$ cat src/rtl/multi_key_debouncer_pkg.sv
// -----------------------------------------------------------------------------
// multi_key_debouncer_pkg
// Shared helpers and types for the multi-channel key debouncer.
//   glitch_cycles() : converts clock frequency and glitch time into a filter
//                     length in cycles, never less than 1.
//   cnt_width()     : bit width needed to hold a count of 0..max_val.
//   key_evt_t       : per-channel event bundle (level plus strobes).
// -----------------------------------------------------------------------------
package multi_key_debouncer_pkg;

  // Filter length in clock cycles; integer division, clamped to at least 1.
  function automatic int glitch_cycles(input int freq_mhz, input int glitch_ns);
    int cyc;
    cyc = (glitch_ns * freq_mhz) / 1000;
    if (cyc < 1) begin
      return 1;
    end else begin
      return cyc;
    end
  endfunction

  // Width of a counter that must reach max_val (max_val >= 1).
  function automatic int cnt_width(input int max_val);
    if (max_val < 1) begin
      return 1;
    end else begin
      return $clog2(max_val + 1);
    end
  endfunction

  typedef struct packed {
    logic state;
    logic pressed;
    logic released;
    logic long_press;
  } key_evt_t;

endpackage

$ cat src/rtl/multi_key_debouncer_channel.sv
// -----------------------------------------------------------------------------
// multi_key_debouncer_channel
// One debounced key: 2-flop synchronizer, optional polarity inversion,
// saturating glitch filter, registered level and 1-cycle press/release strobes.
// With MULTI_KEY_DEBOUNCER_LONG_PRESS_EN defined, a hold counter also produces
// one long-press strobe LONG_PRESS_CYC cycles after the press strobe.
// Ports:
//   clk  in  1          clock
//   rst  in  1          async reset, active-high
//   key  in  1          raw asynchronous key input
//   evt  out key_evt_t  registered level and strobes
// -----------------------------------------------------------------------------
module multi_key_debouncer_channel
  import multi_key_debouncer_pkg::*;
#(
  parameter int GLITCH_CYC     = 15,
  parameter bit KEY_ACTIVE_LOW = 1'b0,
  parameter int LONG_PRESS_CYC = 1000
) (
  input  logic     clk,
  input  logic     rst,
  input  logic     key,
  output key_evt_t evt
);

  localparam int              CNT_W    = cnt_width(GLITCH_CYC);
  localparam logic [CNT_W-1:0] CNT_LAST = CNT_W'(GLITCH_CYC - 1);
  // Raw level of a released key; the synchronizer resets to it so that no
  // spurious transition is seen when reset is released.
  localparam logic            IDLE_LVL = KEY_ACTIVE_LOW;

  // Elaboration-time parameter sanity check.
  if (GLITCH_CYC < 1 || LONG_PRESS_CYC < 1) begin : g_param_err
    $error("multi_key_debouncer_channel: GLITCH_CYC and LONG_PRESS_CYC must be >= 1");
  end

  logic             sync1_r;
  logic             sync2_r;
  logic             level_s;
  logic [CNT_W-1:0] cnt_r;
  logic [CNT_W-1:0] cnt_nxt_s;
  logic             state_r;
  logic             state_nxt_s;
  logic             press_r;
  logic             press_nxt_s;
  logic             rel_r;
  logic             rel_nxt_s;
  logic             long_s;

  // Two-flop synchronizer for the asynchronous key input.
  always_ff @(posedge clk or posedge rst) begin
    if (rst) begin
      sync1_r <= IDLE_LVL;
      sync2_r <= IDLE_LVL;
    end else begin
      sync1_r <= key;
      sync2_r <= sync1_r;
    end
  end

  // Normalise polarity so that 1 always means pressed.
  always_comb begin
    level_s = KEY_ACTIVE_LOW ? ~sync2_r : sync2_r;
  end

  // Glitch filter: count consecutive cycles of disagreement with the
  // debounced state; any agreement restarts the count. The count stops at
  // CNT_LAST because that cycle flips the state and clears it.
  always_comb begin
    cnt_nxt_s   = '0;
    state_nxt_s = state_r;
    press_nxt_s = 1'b0;
    rel_nxt_s   = 1'b0;
    if (level_s == state_r) begin
      cnt_nxt_s = '0;
    end else if (cnt_r == CNT_LAST) begin
      cnt_nxt_s   = '0;
      state_nxt_s = level_s;
      press_nxt_s = level_s;
      rel_nxt_s   = ~level_s;
    end else begin
      cnt_nxt_s = cnt_r + CNT_W'(1);
    end
  end

  // Filter counter, debounced state and strobe registers.
  always_ff @(posedge clk or posedge rst) begin
    if (rst) begin
      cnt_r   <= '0;
      state_r <= 1'b0;
      press_r <= 1'b0;
      rel_r   <= 1'b0;
    end else begin
      cnt_r   <= cnt_nxt_s;
      state_r <= state_nxt_s;
      press_r <= press_nxt_s;
      rel_r   <= rel_nxt_s;
    end
  end

`ifdef MULTI_KEY_DEBOUNCER_LONG_PRESS_EN
  localparam int               HOLD_W    = cnt_width(LONG_PRESS_CYC);
  localparam logic [HOLD_W-1:0] HOLD_LAST = HOLD_W'(LONG_PRESS_CYC);

  logic [HOLD_W-1:0] hold_r;
  logic              long_r;

  // Hold counter: runs while pressed, saturates at LONG_PRESS_CYC so the
  // long strobe fires only once per press.
  always_ff @(posedge clk or posedge rst) begin
    if (rst) begin
      hold_r <= '0;
      long_r <= 1'b0;
    end else if (!state_r) begin
      hold_r <= '0;
      long_r <= 1'b0;
    end else if (hold_r != HOLD_LAST) begin
      hold_r <= hold_r + HOLD_W'(1);
      long_r <= (hold_r == (HOLD_LAST - HOLD_W'(1)));
    end else begin
      long_r <= 1'b0;
    end
  end

  // Long-press strobe comes straight from its register.
  always_comb begin
    long_s = long_r;
  end
`else
  // Long-press feature not built: strobe held low.
  always_comb begin
    long_s = 1'b0;
  end
`endif

  assign evt = '{state: state_r, pressed: press_r, released: rel_r, long_press: long_s};

endmodule

$ cat src/rtl/multi_key_debouncer.sv
// -----------------------------------------------------------------------------
// multi_key_debouncer
// KEY_CNT independent key debouncers in one clock domain. Each channel
// synchronizes its raw key, rejects pulses shorter than GLITCH_TIME_NS and
// reports a debounced level plus 1-cycle press/release strobes.
// Optional feature macro: MULTI_KEY_DEBOUNCER_LONG_PRESS_EN (long-press strobe
// after LONG_PRESS_CYC held cycles; tied low when undefined).
// Ports:
//   clk_i               in   1        clock
//   rst_i               in   1        async reset, active-high
//   key_i               in   KEY_CNT  raw key inputs, asynchronous
//   key_state_o         out  KEY_CNT  debounced level, 1 = pressed
//   key_pressed_stb_o   out  KEY_CNT  1-cycle pulse on debounced 0->1
//   key_released_stb_o  out  KEY_CNT  1-cycle pulse on debounced 1->0
//   key_long_stb_o      out  KEY_CNT  1-cycle long-press pulse
// -----------------------------------------------------------------------------
module multi_key_debouncer
  import multi_key_debouncer_pkg::*;
#(
  parameter int CLK_FREQ_MHZ   = 150,
  parameter int GLITCH_TIME_NS = 100,
  parameter int KEY_CNT        = 4,
  parameter bit KEY_ACTIVE_LOW = 1'b0,
  parameter int LONG_PRESS_CYC = 1000
) (
  input  logic               clk_i,
  input  logic               rst_i,
  input  logic [KEY_CNT-1:0] key_i,
  output logic [KEY_CNT-1:0] key_state_o,
  output logic [KEY_CNT-1:0] key_pressed_stb_o,
  output logic [KEY_CNT-1:0] key_released_stb_o,
  output logic [KEY_CNT-1:0] key_long_stb_o
);

  localparam int GLITCH_CYC = glitch_cycles(CLK_FREQ_MHZ, GLITCH_TIME_NS);

  key_evt_t evt_s [KEY_CNT];

  for (genvar i = 0; i < KEY_CNT; i++) begin : g_chan
    multi_key_debouncer_channel #(
      .GLITCH_CYC     (GLITCH_CYC),
      .KEY_ACTIVE_LOW (KEY_ACTIVE_LOW),
      .LONG_PRESS_CYC (LONG_PRESS_CYC)
    ) u_chan (
      .clk (clk_i),
      .rst (rst_i),
      .key (key_i[i]),
      .evt (evt_s[i])
    );

    // Channel outputs are already registered; only repack per field here.
    assign key_state_o[i]        = evt_s[i].state;
    assign key_pressed_stb_o[i]  = evt_s[i].pressed;
    assign key_released_stb_o[i] = evt_s[i].released;
    assign key_long_stb_o[i]     = evt_s[i].long_press;
  end

endmodule

$ cat config.mk
export PLATFORM = asap7
export DESIGN_NAME = multi_key_debouncer
export DESIGN_NICKNAME = d
export VERILOG_FILES = /design/src/rtl/multi_key_debouncer_pkg.sv /design/src/rtl/multi_key_debouncer_channel.sv /design/src/rtl/multi_key_debouncer.sv
export SDC_FILE = /design/constraint.sdc
export NUM_CORES = 1
export LEC_CHECK = 0
export BUFFER_PORTS_ARGS = -buffer_cell BUFx2_ASAP7_75t_R
export CORE_MARGIN = 1
export CORE_UTILIZATION = 50
export CORNER = WC
export CTS_CLUSTER_DIAMETER = 15
export DETAILED_ROUTE_END_ITERATION = 8
export PLACE_DENSITY_LB_ADDON = 0.2
export SYNTH_ARGS = -nofsm -noshare
export SYNTH_HDL_FRONTEND = slang
export SYNTH_HIERARCHICAL = 1
export SYNTH_MINIMUM_KEEP_SIZE = 0
export SYNTH_SLANG_ARGS = --single-unit
$ cat constraint.sdc
# times in ps, capacitances in fF
create_clock -name clk_i -period 650 [get_ports clk_i]
set_input_delay 65 -clock clk_i [delete_from_list [all_inputs] [get_ports clk_i]]
set_output_delay 65 -clock clk_i [all_outputs]
set_load 1 [all_outputs]
==> results of run 1 <==
## cells by family after synthesis
kind of cell,share of synthesized area
AO/OA/AOI/OAI,0.0801
flip-flops,0.535
XOR/XNOR,0.0252
buffers and inverters,0.137
other,0.0137
AND/OR/NAND/NOR,0.208
## routing by layer
metal  up-vias  global-route usage
M6           0                   0
M3          61               0.117
M1         571                   -
M5           0              0.0220
M2         832               0.107
M7           -                   0
M4          16              0.0239
## synthesized netlist by cell type (all sizes together)
cell	instances
TIEHI	4
NOR3	4
DFFASRHQN	36
OA211	4
OR3	12
BUF	24
INV	32
XOR2	4
AO21	8
NAND2	4
TIELO	4
OA21	4
OAI21	4
OR2	4
AND2	8
AND3	12
AND4	8
## per-stage QoR
step | cells | hold slack, ps
2_1_floorplan | 208 | 46.1
3_3_place_gp | 253 | 67.7
3_5_place_dp | 253 | 67.7
4_1_cts | 265 | 0.188
5_1_grt | 269 | 5.66
6_report | 269 | 7.48
## final timing paths
| path | endpoint | cells after the start |
|---|---|---|
| worst max-delay path | key_state_o[2] | 2 |
| worst min-delay path | g_chan[0].u_chan/sync1_r | 2 |
| worst max register to register | g_chan[3].u_chan/state_r | 3 |
| worst min register to register | g_chan[1].u_chan/level_s | 1 |
| max in group asynchronous | g_chan[3].u_chan/cnt_r[0] | 2 |
| min in group clk_i | g_chan[0].u_chan/sync1_r | 3 |
## power groups by stage
stage / sequential, W / clock [W] / combinational (W)
floorplan: 0.0000368 / 0 / 0.00000961
global placement: 0.0000384 / 0 / 0.00000710
detailed placement: 0.0000385 / 0 / 0.00000724
CTS: 0.0000375 / 0.0000309 / 0.00000759
global route: 0.0000377 / 0.0000323 / 0.00000853
finish: 0.0000375 / 0.0000299 / 0.00000797
## state kept, by name (all words and copies together) (netlist names)
name,flops
g_chan.u_chan/cnt_r,16
g_chan.u_chan/level_s,4
g_chan.u_chan/press_r,4
g_chan.u_chan/rel_r,4
g_chan.u_chan/state_r,4
g_chan.u_chan/sync1_r,4
## repair_timing
action / in CTS / in global routing
endpoints found under the hold margin: 4 / 4
resized for setup: 0 / 0
hold buffers: 4 / 4
## final cells by class
class                           instances  area [um2]
Tap cell                               52        1.52
Timing Repair Buffer                   25        1.82
Sequential cell                        36        13.6
Inverter                               32        1.40
Multi-Input combinational cell         76        7.99
Clock inverter                          2       0.160
Fill cell                             274        20.8
Clock buffer                            6       0.569
Tie cell                               40        1.75
## worst max-delay path, delay by kind of cell (launching register included)
kind / cells / cell delay (ps)
buf+inv: 2 / 70
flops: 1 / 118
==> metrics.txt, run 1 <==
# TYPE chip_impl_metric gauge
chip_impl_info{name="status",value="complete, no violations"} 1
chip_impl_metric{name="detailroute.wirelength.m4",unit="um"} 21
chip_impl_metric{name="setup_repair_bufs_after_cts",unit=""} 0
chip_impl_metric{name="yosysWarningCount",unit=""} 36
chip_impl_metric{name="cts_buffers",unit=""} 5
chip_impl_metric{name="clockPowerShare",unit=""} 0.397
chip_impl_info{name="min-delay-path-class",value="primary input to asynchronous set/reset pin"} 1
chip_impl_info{name="most_used_cells_in_the_layout_excluding_fill_and_tap_cells",value="36 x DFFASRHQNx1, 36 x TIEHIx1, 32 x INVx1"} 1
chip_impl_metric{name="grt_max_degree",unit=""} 13
chip_impl_metric{name="pre_cts_ws",unit="ps"} 369
chip_impl_info{name="path_class",value="register to primary output"} 1
chip_impl_metric{name="timing.slew.headroom",unit=""} 0.623
chip_impl_info{name="synth_top_area_cell",value="DFFASRHQNx1"} 1
chip_impl_metric{name="fp.dieArea",unit="um2"} 83.5
chip_impl_metric{name="ff2ff_setup_slack",unit="ps"} 362
chip_impl_metric{name="gr-total-overflow",unit=""} 0
chip_impl_metric{name="endpoint_required_time_on_the_critical_path",unit="ps"} 585
chip_impl_metric{name="die-height",unit="um"} 9.14
chip_impl_metric{name="grt_pass1_wl",unit="um"} 599
chip_impl_metric{name="slew_viol_final",unit=""} 0
chip_impl_metric{name="clk_transition_reported_paths",unit="ps"} 57
chip_impl_metric{name="tightest_slew",unit="ps"} 120
chip_impl_info{name="cts_tree",value="built"} 1
chip_impl_metric{name="seq_area_frac_synth",unit=""} 0.535
chip_impl_metric{name="cap_viol_max_count",unit=""} 0
chip_impl_metric{name="clk_path_buf_depth",unit=""} 2
chip_impl_metric{name="detailed_place.area",unit="um2"} 27.5
chip_impl_metric{name="postSynthAreaPerCell",unit="um2"} 0.145
chip_impl_metric{name="clock_skew",unit="ps"} 9.14
chip_impl_metric{name="postLayoutSetupSlackWorst",unit="ps"} 318
chip_impl_metric{name="switching_share",unit=""} 0.329
chip_impl_metric{name="detailedRoute.firstPassIterationCount",unit=""} 3
chip_impl_metric{name="post_synthesis_instance_total",unit=""} 176
chip_impl_info{name="cp-start-kind",value="register"} 1
chip_impl_metric{name="route.detailed.wl_per_inst",unit="um"} 1.32
chip_impl_metric{name="max_freq",unit="MHz"} 3010
chip_impl_metric{name="post_route_cells_drive_above_1_share",unit=""} 0.263
chip_impl_metric{name="power.total",unit="W"} 0.0000754
chip_impl_metric{name="layout.cell_area.non_filler",unit="um2"} 28.9
chip_impl_metric{name="wirelength_m2",unit="um"} 125
chip_impl_metric{name="setup-violations-final",unit=""} 0
chip_impl_metric{name="core-area",unit="um2"} 49.7
chip_impl_metric{name="antenna_cells_inserted",unit=""} 0
chip_impl_metric{name="switching_power",unit="W"} 0.0000248
chip_impl_metric{name="io_buffer_count",unit=""} 17
chip_impl_metric{name="seq_cells_post_synth",unit=""} 36
chip_impl_metric{name="power.density_cell_area",unit="mW/mm2"} 2610
chip_impl_metric{name="detailedRoute.firstIterationViolations",unit=""} 3
chip_impl_info{name="critical_path.reg2reg.startpoint",value="g_chan[3].u_chan/cnt_r[1]"} 1
chip_impl_info{name="timing.critical_path.from",value="g_chan[2].u_chan/state_r"} 1
chip_impl_metric{name="area_delta_synth_final",unit="%"} 13.2
chip_impl_metric{name="yosys.area.top_type_share",unit=""} 0.535
chip_impl_metric{name="number_of_h_tree_branching_levels",unit=""} 2
chip_impl_metric{name="fp-row-count",unit=""} 26
chip_impl_metric{name="dr_wl_m3",unit="um"} 196
chip_impl_metric{name="max-vdd-ir-drop",unit="V"} 0.000774
chip_impl_metric{name="finish.utilization",unit=""} 0.581
chip_impl_metric{name="first_global_vias",unit=""} 1364
chip_impl_metric{name="final-hold-violation-count",unit=""} 0
chip_impl_metric{name="mappedNetlistArea",unit="um2"} 25.5
chip_impl_metric{name="p_int",unit="W"} 0.0000504
chip_impl_info{name="top_layer",value="M5"} 1
chip_impl_metric{name="grt_usage",unit=""} 0.0554
chip_impl_metric{name="drc",unit=""} 0
chip_impl_metric{name="crit_path_max_incr_delay",unit="ps"} 118
chip_impl_metric{name="final_gp_congestion",unit=""} 0.553
chip_impl_metric{name="design.final.nets",unit=""} 222
chip_impl_metric{name="avg_vias_per_cell",unit=""} 5.50
chip_impl_metric{name="critPathMaxFanout",unit=""} 3
chip_impl_metric{name="pwr-share-seq",unit=""} 0.497
chip_impl_info{name="cts_root_buf",value="BUFx2"} 1
chip_impl_metric{name="via_count",unit=""} 1480
chip_impl_info{name="crit_chain",value="INVx1 -> BUFx2"} 1
chip_impl_metric{name="number_of_sinks_on_the_clock_net",unit=""} 36
chip_impl_metric{name="ant_nets",unit=""} 0
chip_impl_info{name="slowest_cell_on_the_critical_path",value="DFFASRHQNx1"} 1
chip_impl_metric{name="synth_cell_types",unit=""} 20
chip_impl_metric{name="comb_power_share",unit=""} 0.106
chip_impl_metric{name="chipWidth",unit="um"} 9.14
chip_impl_metric{name="num_io_pins",unit=""} 22
chip_impl_metric{name="insertion_delay",unit="ps"} 79
chip_impl_metric{name="arrival",unit="ps"} 267
chip_impl_metric{name="detailed_place_hpwl",unit="um"} 266
chip_impl_metric{name="time_the_worst_path_needs_with_i_o_delays_and_setup",unit="ps"} 332
chip_impl_info{name="critical_path.endpoint_type",value="primary output"} 1
chip_impl_metric{name="drt_wl_total",unit="um"} 356
chip_impl_metric{name="power.static_leakage",unit="nW"} 264
chip_impl_metric{name="min_period_over_period",unit=""} 0.511
chip_impl_info{name="setup_repair_after_global_routing_missed_its_margin",value="no"} 1
chip_impl_metric{name="final.setup.tns",unit="ps"} 0
chip_impl_metric{name="start_util",unit=""} 0.513
chip_impl_info{name="post_synth_main_area_contributors",value="DFFASRHQNx1 54%, INVx1 5.5%, BUFx2 4.6%, AND3x1 4.1%, OR3x1 4.1%"} 1
(Power assumes the default switching activity.)
==> run 2, diff against run 1 <==
Settings changed: ABC_AREA set to 1.
Clock period 650 ps to 337 ps, I/O delays scaled along.
==> metrics.txt, run 2 <==
# TYPE chip_impl_metric gauge
chip_impl_metric{name="final_cells",unit=""} 284
chip_impl_metric{name="cts_repair_resize_count",unit=""} 0
chip_impl_metric{name="synth_cell_types",unit=""} 18
chip_impl_info{name="min-delay-path-class",value="primary input to asynchronous set/reset pin"} 1
chip_impl_metric{name="fp.dieArea",unit="um2"} 88.4
chip_impl_metric{name="timing.slew.headroom",unit=""} 0.616
chip_impl_metric{name="ant_nets",unit=""} 0
chip_impl_metric{name="synth_compound_gate_area_share",unit=""} 0.0809
chip_impl_metric{name="dp_cells",unit=""} 263
chip_impl_metric{name="avg_vias_per_cell",unit=""} 4.87
chip_impl_metric{name="comb_power_share",unit=""} 0.127
chip_impl_metric{name="clock_skew",unit="ps"} 8.10
chip_impl_metric{name="fp-row-count",unit=""} 27
chip_impl_metric{name="dr_wl_m3",unit="um"} 175
chip_impl_metric{name="start_util",unit=""} 0.512
chip_impl_metric{name="seq_area_frac_synth",unit=""} 0.498
chip_impl_metric{name="min_period_over_period",unit=""} 0.917
chip_impl_metric{name="power.density_cell_area",unit="mW/mm2"} 5040
chip_impl_info{name="synth_top_cells_by_count",value="36 x DFFASRHQNx1, 20 x INVx1, 16 x BUFx2, 16 x NAND2x2, 16 x NOR2x1"} 1
chip_impl_metric{name="post_route_cells_drive_above_1_share",unit=""} 0.374
chip_impl_metric{name="postSynthAreaPerCell",unit="um2"} 0.156
chip_impl_metric{name="pwr-share-seq",unit=""} 0.436
chip_impl_metric{name="detailedRoute.firstPassIterationCount",unit=""} 2
chip_impl_metric{name="arrival",unit="ps"} 275
chip_impl_metric{name="post_synthesis_share_of_cell_area_spent_on_and_or_nand_and_nor_gates",unit=""} 0.236
chip_impl_metric{name="wirelength_m2",unit="um"} 120
chip_impl_metric{name="seq_cells_post_synth",unit=""} 36
chip_impl_metric{name="drt_wl_total",unit="um"} 335
chip_impl_metric{name="detailed_place_hpwl",unit="um"} 268
chip_impl_metric{name="mappedNetlistArea",unit="um2"} 27.4
chip_impl_metric{name="setup_repair_bufs_after_cts",unit=""} 0
chip_impl_metric{name="detailedRoute.firstIterationViolations",unit=""} 20
chip_impl_metric{name="setup-violations-final",unit=""} 0
chip_impl_info{name="slowest_cell_on_the_critical_path",value="DFFASRHQNx1"} 1
chip_impl_metric{name="yosys.area.top_type_share",unit=""} 0.498
chip_impl_info{name="largest_register",value="g_chan.u_chan/cnt_r"} 1
chip_impl_info{name="synth_comb_area_leader",value="simple AND/OR/NAND/NOR gates"} 1
chip_impl_metric{name="gr-total-overflow",unit=""} 0
chip_impl_info{name="cts_tree",value="built"} 1
chip_impl_metric{name="core-area",unit="um2"} 53.5
chip_impl_info{name="setup_repair_after_global_routing_missed_its_margin",value="no"} 1
chip_impl_metric{name="tightest_slew",unit="ps"} 123
chip_impl_metric{name="final-hold-violation-count",unit=""} 0
chip_impl_info{name="synth_most_common_cell",value="DFFASRHQNx1"} 1
chip_impl_metric{name="p_int",unit="W"} 0.000113
chip_impl_metric{name="crit_path_max_incr_delay",unit="ps"} 130
chip_impl_metric{name="grt_pass1_wl",unit="um"} 591
chip_impl_metric{name="synth_adder_area_share",unit=""} 0
chip_impl_metric{name="n_fill_cell",unit=""} 260
chip_impl_metric{name="area_delta_synth_final",unit="%"} 18.0
chip_impl_info{name="most_used_cells_in_the_layout_excluding_fill_and_tap_cells",value="36 x DFFASRHQNx1, 36 x TIEHIx1, 35 x BUFx2"} 1
chip_impl_metric{name="slew_viol_final",unit=""} 0
chip_impl_metric{name="max_freq",unit="MHz"} 3240
chip_impl_metric{name="first_global_vias",unit=""} 1405
chip_impl_metric{name="chipWidth",unit="um"} 9.40
chip_impl_metric{name="post_synthesis_instance_total",unit=""} 176
chip_impl_metric{name="insertion_delay",unit="ps"} 77
chip_impl_info{name="cp-start-kind",value="register"} 1
chip_impl_metric{name="power.static_leakage",unit="nW"} 299
chip_impl_info{name="synth_top_area_cell",value="DFFASRHQNx1"} 1
chip_impl_info{name="crit_chain",value="INVx3 -> BUFx2"} 1
chip_impl_metric{name="yosysWarningCount",unit=""} 36
chip_impl_metric{name="clk_transition_reported_paths",unit="ps"} 53
chip_impl_metric{name="cap_viol_max_count",unit=""} 0
chip_impl_info{name="status",value="complete, no violations"} 1
chip_impl_metric{name="antenna_cells_inserted",unit=""} 0
chip_impl_metric{name="critPathMaxFanout",unit=""} 3
chip_impl_metric{name="clk_path_buf_depth",unit=""} 2
chip_impl_metric{name="number_of_sinks_on_the_clock_net",unit=""} 36
chip_impl_info{name="synth-main-ff-cell",value="DFFASRHQNx1"} 1
chip_impl_metric{name="largest_register_ffs",unit=""} 16
chip_impl_info{name="cts_root_buf",value="BUFx2"} 1
chip_impl_metric{name="cts_buffers",unit=""} 5
chip_impl_metric{name="via_count",unit=""} 1384
chip_impl_info{name="post_synth_main_area_contributors",value="DFFASRHQNx1 50%, NAND2x2 8.5%, NOR2x1 5.1%, BUFx2 4.3%, NOR3x2 4.3%"} 1
chip_impl_metric{name="synthXorXnorAreaFrac",unit=""} 0.0489
chip_impl_info{name="path_class",value="register to primary output"} 1
chip_impl_metric{name="die-height",unit="um"} 9.40
chip_impl_metric{name="num_io_pins",unit=""} 22
chip_impl_metric{name="final.setup.tns",unit="ps"} 0
chip_impl_metric{name="grt_max_degree",unit=""} 12
chip_impl_metric{name="time_the_worst_path_needs_with_i_o_delays_and_setup",unit="ps"} 309
chip_impl_metric{name="max-vdd-ir-drop",unit="V"} 0.00175
chip_impl_metric{name="route.detailed.wl_per_inst",unit="um"} 1.18
chip_impl_metric{name="ys_async_sr_fraction",unit=""} 1.00
chip_impl_metric{name="number_of_h_tree_branching_levels",unit=""} 2
chip_impl_metric{name="final_gp_congestion",unit=""} 0.501
chip_impl_metric{name="endpoint_required_time_on_the_critical_path",unit="ps"} 303
chip_impl_metric{name="detailroute.wirelength.m4",unit="um"} 29
chip_impl_metric{name="grt_usage",unit=""} 0.0528
chip_impl_metric{name="cts.hold.buffers_added",unit=""} 13
chip_impl_info{name="critical_path.endpoint_type",value="primary output"} 1
chip_impl_metric{name="drc",unit=""} 0
chip_impl_metric{name="design.final.nets",unit=""} 235
chip_impl_info{name="top_layer",value="M5"} 1
chip_impl_metric{name="switching_share",unit=""} 0.307
chip_impl_metric{name="clockPowerShare",unit=""} 0.437
chip_impl_metric{name="switching_power",unit="W"} 0.0000501
chip_impl_metric{name="io_buffer_count",unit=""} 17
[run 2: cell types whose count changed in the layout (fill, tap and decap cells not counted), sizes merged, moves of 12 or more]
cell,change
AND3,-12
NAND2,+16
NOR2,+20
OR3,-12
[run 2: cell families (layout without fill, tap and decap cells)]
family | count (synthesis) | count (layout)
buffers and inverters | 56 | 78
and+or+nand+nor | 48 | 48
DFF | 36 | 36
AOI/OAI and AO/OA | 20 | 20
other | 8 | 40
xor gates and xnor gates | 8 | 8
[run 2: final timing paths]
path | from | endpoint | slack [ps] | cells after the start
max | g_chan[1].u_chan/state_r | key_state_o[1] | 28 | 2
min | rst_i | g_chan[1].u_chan/cnt_r[1] | 6 | 3
max reg2reg | g_chan[1].u_chan/cnt_r[0] | g_chan[1].u_chan/cnt_r[1] | 60 | 3
min reg2reg | g_chan[1].u_chan/sync1_r | g_chan[1].u_chan/level_s | 68 | 1
max in group asynchronous | rst_i | g_chan[0].u_chan/rel_r | 287 | 3
min in group clk_i | key_i[1] | g_chan[1].u_chan/sync1_r | 26 | 4
[run 2: worst max-delay path: cells and delay by family, from the launching register on]
family / cells / cell delay (ps)
buffers and inverters: 2 / 67
flip-flops: 1 / 130
[run 2: final cells by class]
type,count,area [um2],area share
Sequential cell,36,13.6,0.422
Multi-Input combinational cell,76,10.0,0.310
Inverter,40,2.22,0.0685
Timing Repair Buffer,30,2.19,0.0676
Tie cell,40,1.75,0.0541
Tap cell,54,1.57,0.0487
Clock buffer,8,0.948,0.0293
[run 2: power by group through the flow]
stage	Clock, W	Sequential [W]	Combinational (W)
2_1_floorplan	0	0.0000728	0.0000171
3_3_place_gp	0	0.0000731	0.0000183
3_5_place_dp	0	0.0000732	0.0000187
4_1_cts	0.0000725	0.0000712	0.0000206
5_1_grt	0.0000757	0.0000714	0.0000219
6_report	0.0000712	0.0000711	0.0000207
[run 2: metal layers]
metal | track usage | vias to the layer above
M1 | - | 547
M2 | 0.103 | 775
M3 | 0.110 | 50
M4 | 0.0270 | 12
M5 | 0.0180 | 0
M6 | 0 | 0
M7 | 0 | -
[run 2: stage by stage]
| step | hold slack (ps) | total power (W) | worst slack, ps | instance area (um2) | utilization |
|---|---|---|---|---|---|
| detailed placement | 40.7 | 0.0000919 | 62.6 | 30.5 | 0.569 |
| global placement | 40.5 | 0.0000914 | 67.6 | 30.5 | 0.569 |
| floorplan | 14.8 | 0.0000899 | 77.9 | 28.8 | - |
| finish | 5.72 | 0.000163 | 28.1 | 32.4 | 0.604 |
| CTS | 6.10 | 0.000164 | 23.5 | 32.4 | 0.604 |
| global route | 3.46 | 0.000169 | 11.8 | 32.4 | 0.604 |
==> run 3, diff against run 2 <==
Clock period 337 ps to 270 ps, I/O delays scaled along.
==> metrics.txt, run 3 (synthesis results as in run 2) <==
# TYPE chip_impl_metric gauge
chip_impl_metric{name="power.static_leakage",unit="nW"} 329
chip_impl_metric{name="drt_wl_total",unit="um"} 352
chip_impl_metric{name="first_global_vias",unit=""} 1545
chip_impl_info{name="status",value="complete, but fails checks"} 1
chip_impl_metric{name="p_int",unit="W"} 0.000122
chip_impl_metric{name="number_of_sinks_on_the_clock_net",unit=""} 36
chip_impl_info{name="largest_register",value="g_chan.u_chan/cnt_r"} 1
chip_impl_info{name="setup_repair_after_global_routing_missed_its_margin",value="yes"} 1
chip_impl_metric{name="max_freq",unit="MHz"} 3500
chip_impl_metric{name="detailedRoute.firstIterationViolations",unit=""} 8
chip_impl_metric{name="number_of_h_tree_branching_levels",unit=""} 2
chip_impl_metric{name="start_util",unit=""} 0.512
chip_impl_metric{name="layout.cell_area.non_filler",unit="um2"} 33.4
chip_impl_metric{name="cap_viol_max_count",unit=""} 0
chip_impl_info{name="min-delay-path-class",value="primary input to asynchronous set/reset pin"} 1
chip_impl_metric{name="via_count",unit=""} 1457
chip_impl_metric{name="die-height",unit="um"} 9.40
chip_impl_metric{name="setup-violations-final",unit=""} 14
chip_impl_metric{name="dp_cells",unit=""} 268
chip_impl_metric{name="final-hold-violation-count",unit=""} 0
chip_impl_metric{name="comb_power_share",unit=""} 0.143
chip_impl_info{name="most_used_cells_in_the_layout_excluding_fill_and_tap_cells",value="46 x BUFx2, 36 x DFFASRHQNx1, 36 x TIEHIx1"} 1
chip_impl_metric{name="insertion_delay",unit="ps"} 77
chip_impl_metric{name="gr-total-overflow",unit=""} 0
chip_impl_metric{name="min_period_over_period",unit=""} 1.06
chip_impl_metric{name="post_route_cells_drive_above_1_share",unit=""} 0.417
chip_impl_info{name="critical_path.endpoint_type",value="register"} 1
chip_impl_metric{name="ant_nets",unit=""} 0
chip_impl_metric{name="grt_usage",unit=""} 0.0558
chip_impl_metric{name="clk_transition_reported_paths",unit="ps"} 50
chip_impl_metric{name="arrival",unit="ps"} 333
chip_impl_metric{name="fp-row-count",unit=""} 27
chip_impl_metric{name="clock_skew",unit="ps"} 6.61
chip_impl_metric{name="pre_cts_ws",unit="ps"} -4.28
chip_impl_metric{name="fp.dieArea",unit="um2"} 88.4
chip_impl_metric{name="final_cells",unit=""} 301
chip_impl_info{name="cts_root_buf",value="BUFx2"} 1
chip_impl_info{name="cp-start-kind",value="register"} 1
chip_impl_metric{name="design.final.nets",unit=""} 252
chip_impl_metric{name="time_the_worst_path_needs_with_i_o_delays_and_setup",unit="ps"} 286
chip_impl_metric{name="route.detailed.wl_per_inst",unit="um"} 1.17
chip_impl_metric{name="slew_viol_final",unit=""} 0
chip_impl_metric{name="final_gp_congestion",unit=""} 0.508
chip_impl_metric{name="area_delta_synth_final",unit="%"} 22.0
chip_impl_metric{name="clk_path_buf_depth",unit=""} 2
chip_impl_metric{name="core-area",unit="um2"} 53.5
chip_impl_metric{name="tightest_slew",unit="ps"} 120
chip_impl_metric{name="clockPowerShare",unit=""} 0.373
chip_impl_metric{name="avg_vias_per_cell",unit=""} 4.84
chip_impl_metric{name="grt_max_degree",unit=""} 11
chip_impl_metric{name="drc",unit=""} 0
chip_impl_info{name="critical_path.reg2reg.startpoint",value="g_chan[3].u_chan/state_r"} 1
chip_impl_metric{name="chipWidth",unit="um"} 9.40
chip_impl_metric{name="grt_pass1_wl",unit="um"} 633
chip_impl_metric{name="critPathMaxFanout",unit=""} 4
chip_impl_metric{name="power.total",unit="W"} 0.000183
chip_impl_metric{name="antenna_cells_inserted",unit=""} 0
chip_impl_info{name="timing.critical_path.from",value="g_chan[3].u_chan/state_r"} 1
chip_impl_metric{name="detailed_place_hpwl",unit="um"} 280
chip_impl_metric{name="switching_power",unit="W"} 0.0000608
chip_impl_metric{name="cts_buffers",unit=""} 5
chip_impl_metric{name="power.density_cell_area",unit="mW/mm2"} 5480
chip_impl_metric{name="max-vdd-ir-drop",unit="V"} 0.00207
chip_impl_info{name="path_class",value="register to register"} 1
chip_impl_metric{name="finish.utilization",unit=""} 0.625
chip_impl_metric{name="switching_share",unit=""} 0.332
chip_impl_metric{name="pwr-share-seq",unit=""} 0.484
chip_impl_metric{name="postLayoutSetupSlackWorst",unit="ps"} -15.8
chip_impl_metric{name="num_io_pins",unit=""} 22
chip_impl_info{name="violations_in_the_final_reports",value="negative setup slack"} 1
chip_impl_metric{name="detailedRoute.firstPassIterationCount",unit=""} 3
chip_impl_metric{name="detailed_place.area",unit="um2"} 30.8
chip_impl_metric{name="endpoint_required_time_on_the_critical_path",unit="ps"} 317
chip_impl_metric{name="n_fill_cell",unit=""} 266
chip_impl_info{name="layout_commonest_cell",value="BUFx2"} 1
chip_impl_metric{name="io_buffer_count",unit=""} 17
chip_impl_metric{name="largest_register_ffs",unit=""} 16
chip_impl_metric{name="timing.slew.headroom",unit=""} 0.626
chip_impl_info{name="cts_tree",value="built"} 1
==> run 3: cell count changes in the layout (fill, tap and decap cells not counted), sizes merged <==
cell	change
BUF	+17
==> run 3: routing by layer <==
layer	up-vias	routed length, um	track usage
M5	0	12	0.0195
M4	11	31	0.0270
M3	56	190	0.121
M2	809	117	0.105
M1	581	-	-
M6	0	0	0
M7	-	0	0
==> run 3: power by group through the flow <==
| stage | Sequential (W) | Clock [W] | Combinational (W) |
|---|---|---|---|
| floorplan | 0.0000909 | 0 | 0.0000213 |
| global placement | 0.0000911 | 0 | 0.0000231 |
| detailed placement | 0.0000914 | 0 | 0.0000237 |
| CTS | 0.0000888 | 0.0000695 | 0.0000262 |
| global route | 0.0000890 | 0.0000728 | 0.0000279 |
| finish | 0.0000887 | 0.0000683 | 0.0000263 |
==> run 3: path summary, 6_finish.rpt <==
| check | endpoint | cells past startpoint | slack, ps |
|---|---|---|---|
| worst max-delay path | g_chan[3].u_chan/cnt_r[3] | 4 | -16 |
| worst min-delay path | g_chan[3].u_chan/sync1_r | 3 | 2 |
| worst max register to register | g_chan[3].u_chan/cnt_r[3] | 4 | -16 |
| worst min register to register | g_chan[2].u_chan/level_s | 1 | 64 |
| max in group asynchronous | g_chan[2].u_chan/sync1_r | 3 | 227 |
| min in group clk_i | g_chan[0].u_chan/sync1_r | 4 | 22 |
==> run 3: critical path: stages, from the launching register on <==
cell	delay, ps
DFFASRHQNx1	114
BUFx3	41
XOR2x1	34
OAI21x1	41
AOI21x1	26
==> run 3: final cells by class <==
class | instances | area (um2) | area share
well taps | 54 | 1.57 | 0.0471
clock buffers | 8 | 0.685 | 0.0205
tie cells | 40 | 1.75 | 0.0523
flip-flops and latches | 36 | 13.6 | 0.408
multi-input cells | 76 | 10.0 | 0.300
inverters | 40 | 2.22 | 0.0663
repair buffers | 47 | 3.54 | 0.106
==> run 3: metrics by stage <==
stage / setup TNS (ps) / hold slack [ps]
2_1_floorplan: 0 / 8.14
3_3_place_gp: 0 / 34.0
3_5_place_dp: -10.7 / 33.9
4_1_cts: -99.2 / 0.459
5_1_grt: -231 / 2.09
6_report: -71.2 / 1.76
==> run 3: timing repair <==
item | CTS | global route
hold buffers | 13 | 0
endpoints found under the setup margin | 11 | 22
pin swaps | 3 | 4
gates resized for setup | 5 | 1
hold endpoints to repair | 40 | 0
setup buffers | 11 | 1
cloned | 0 | 0
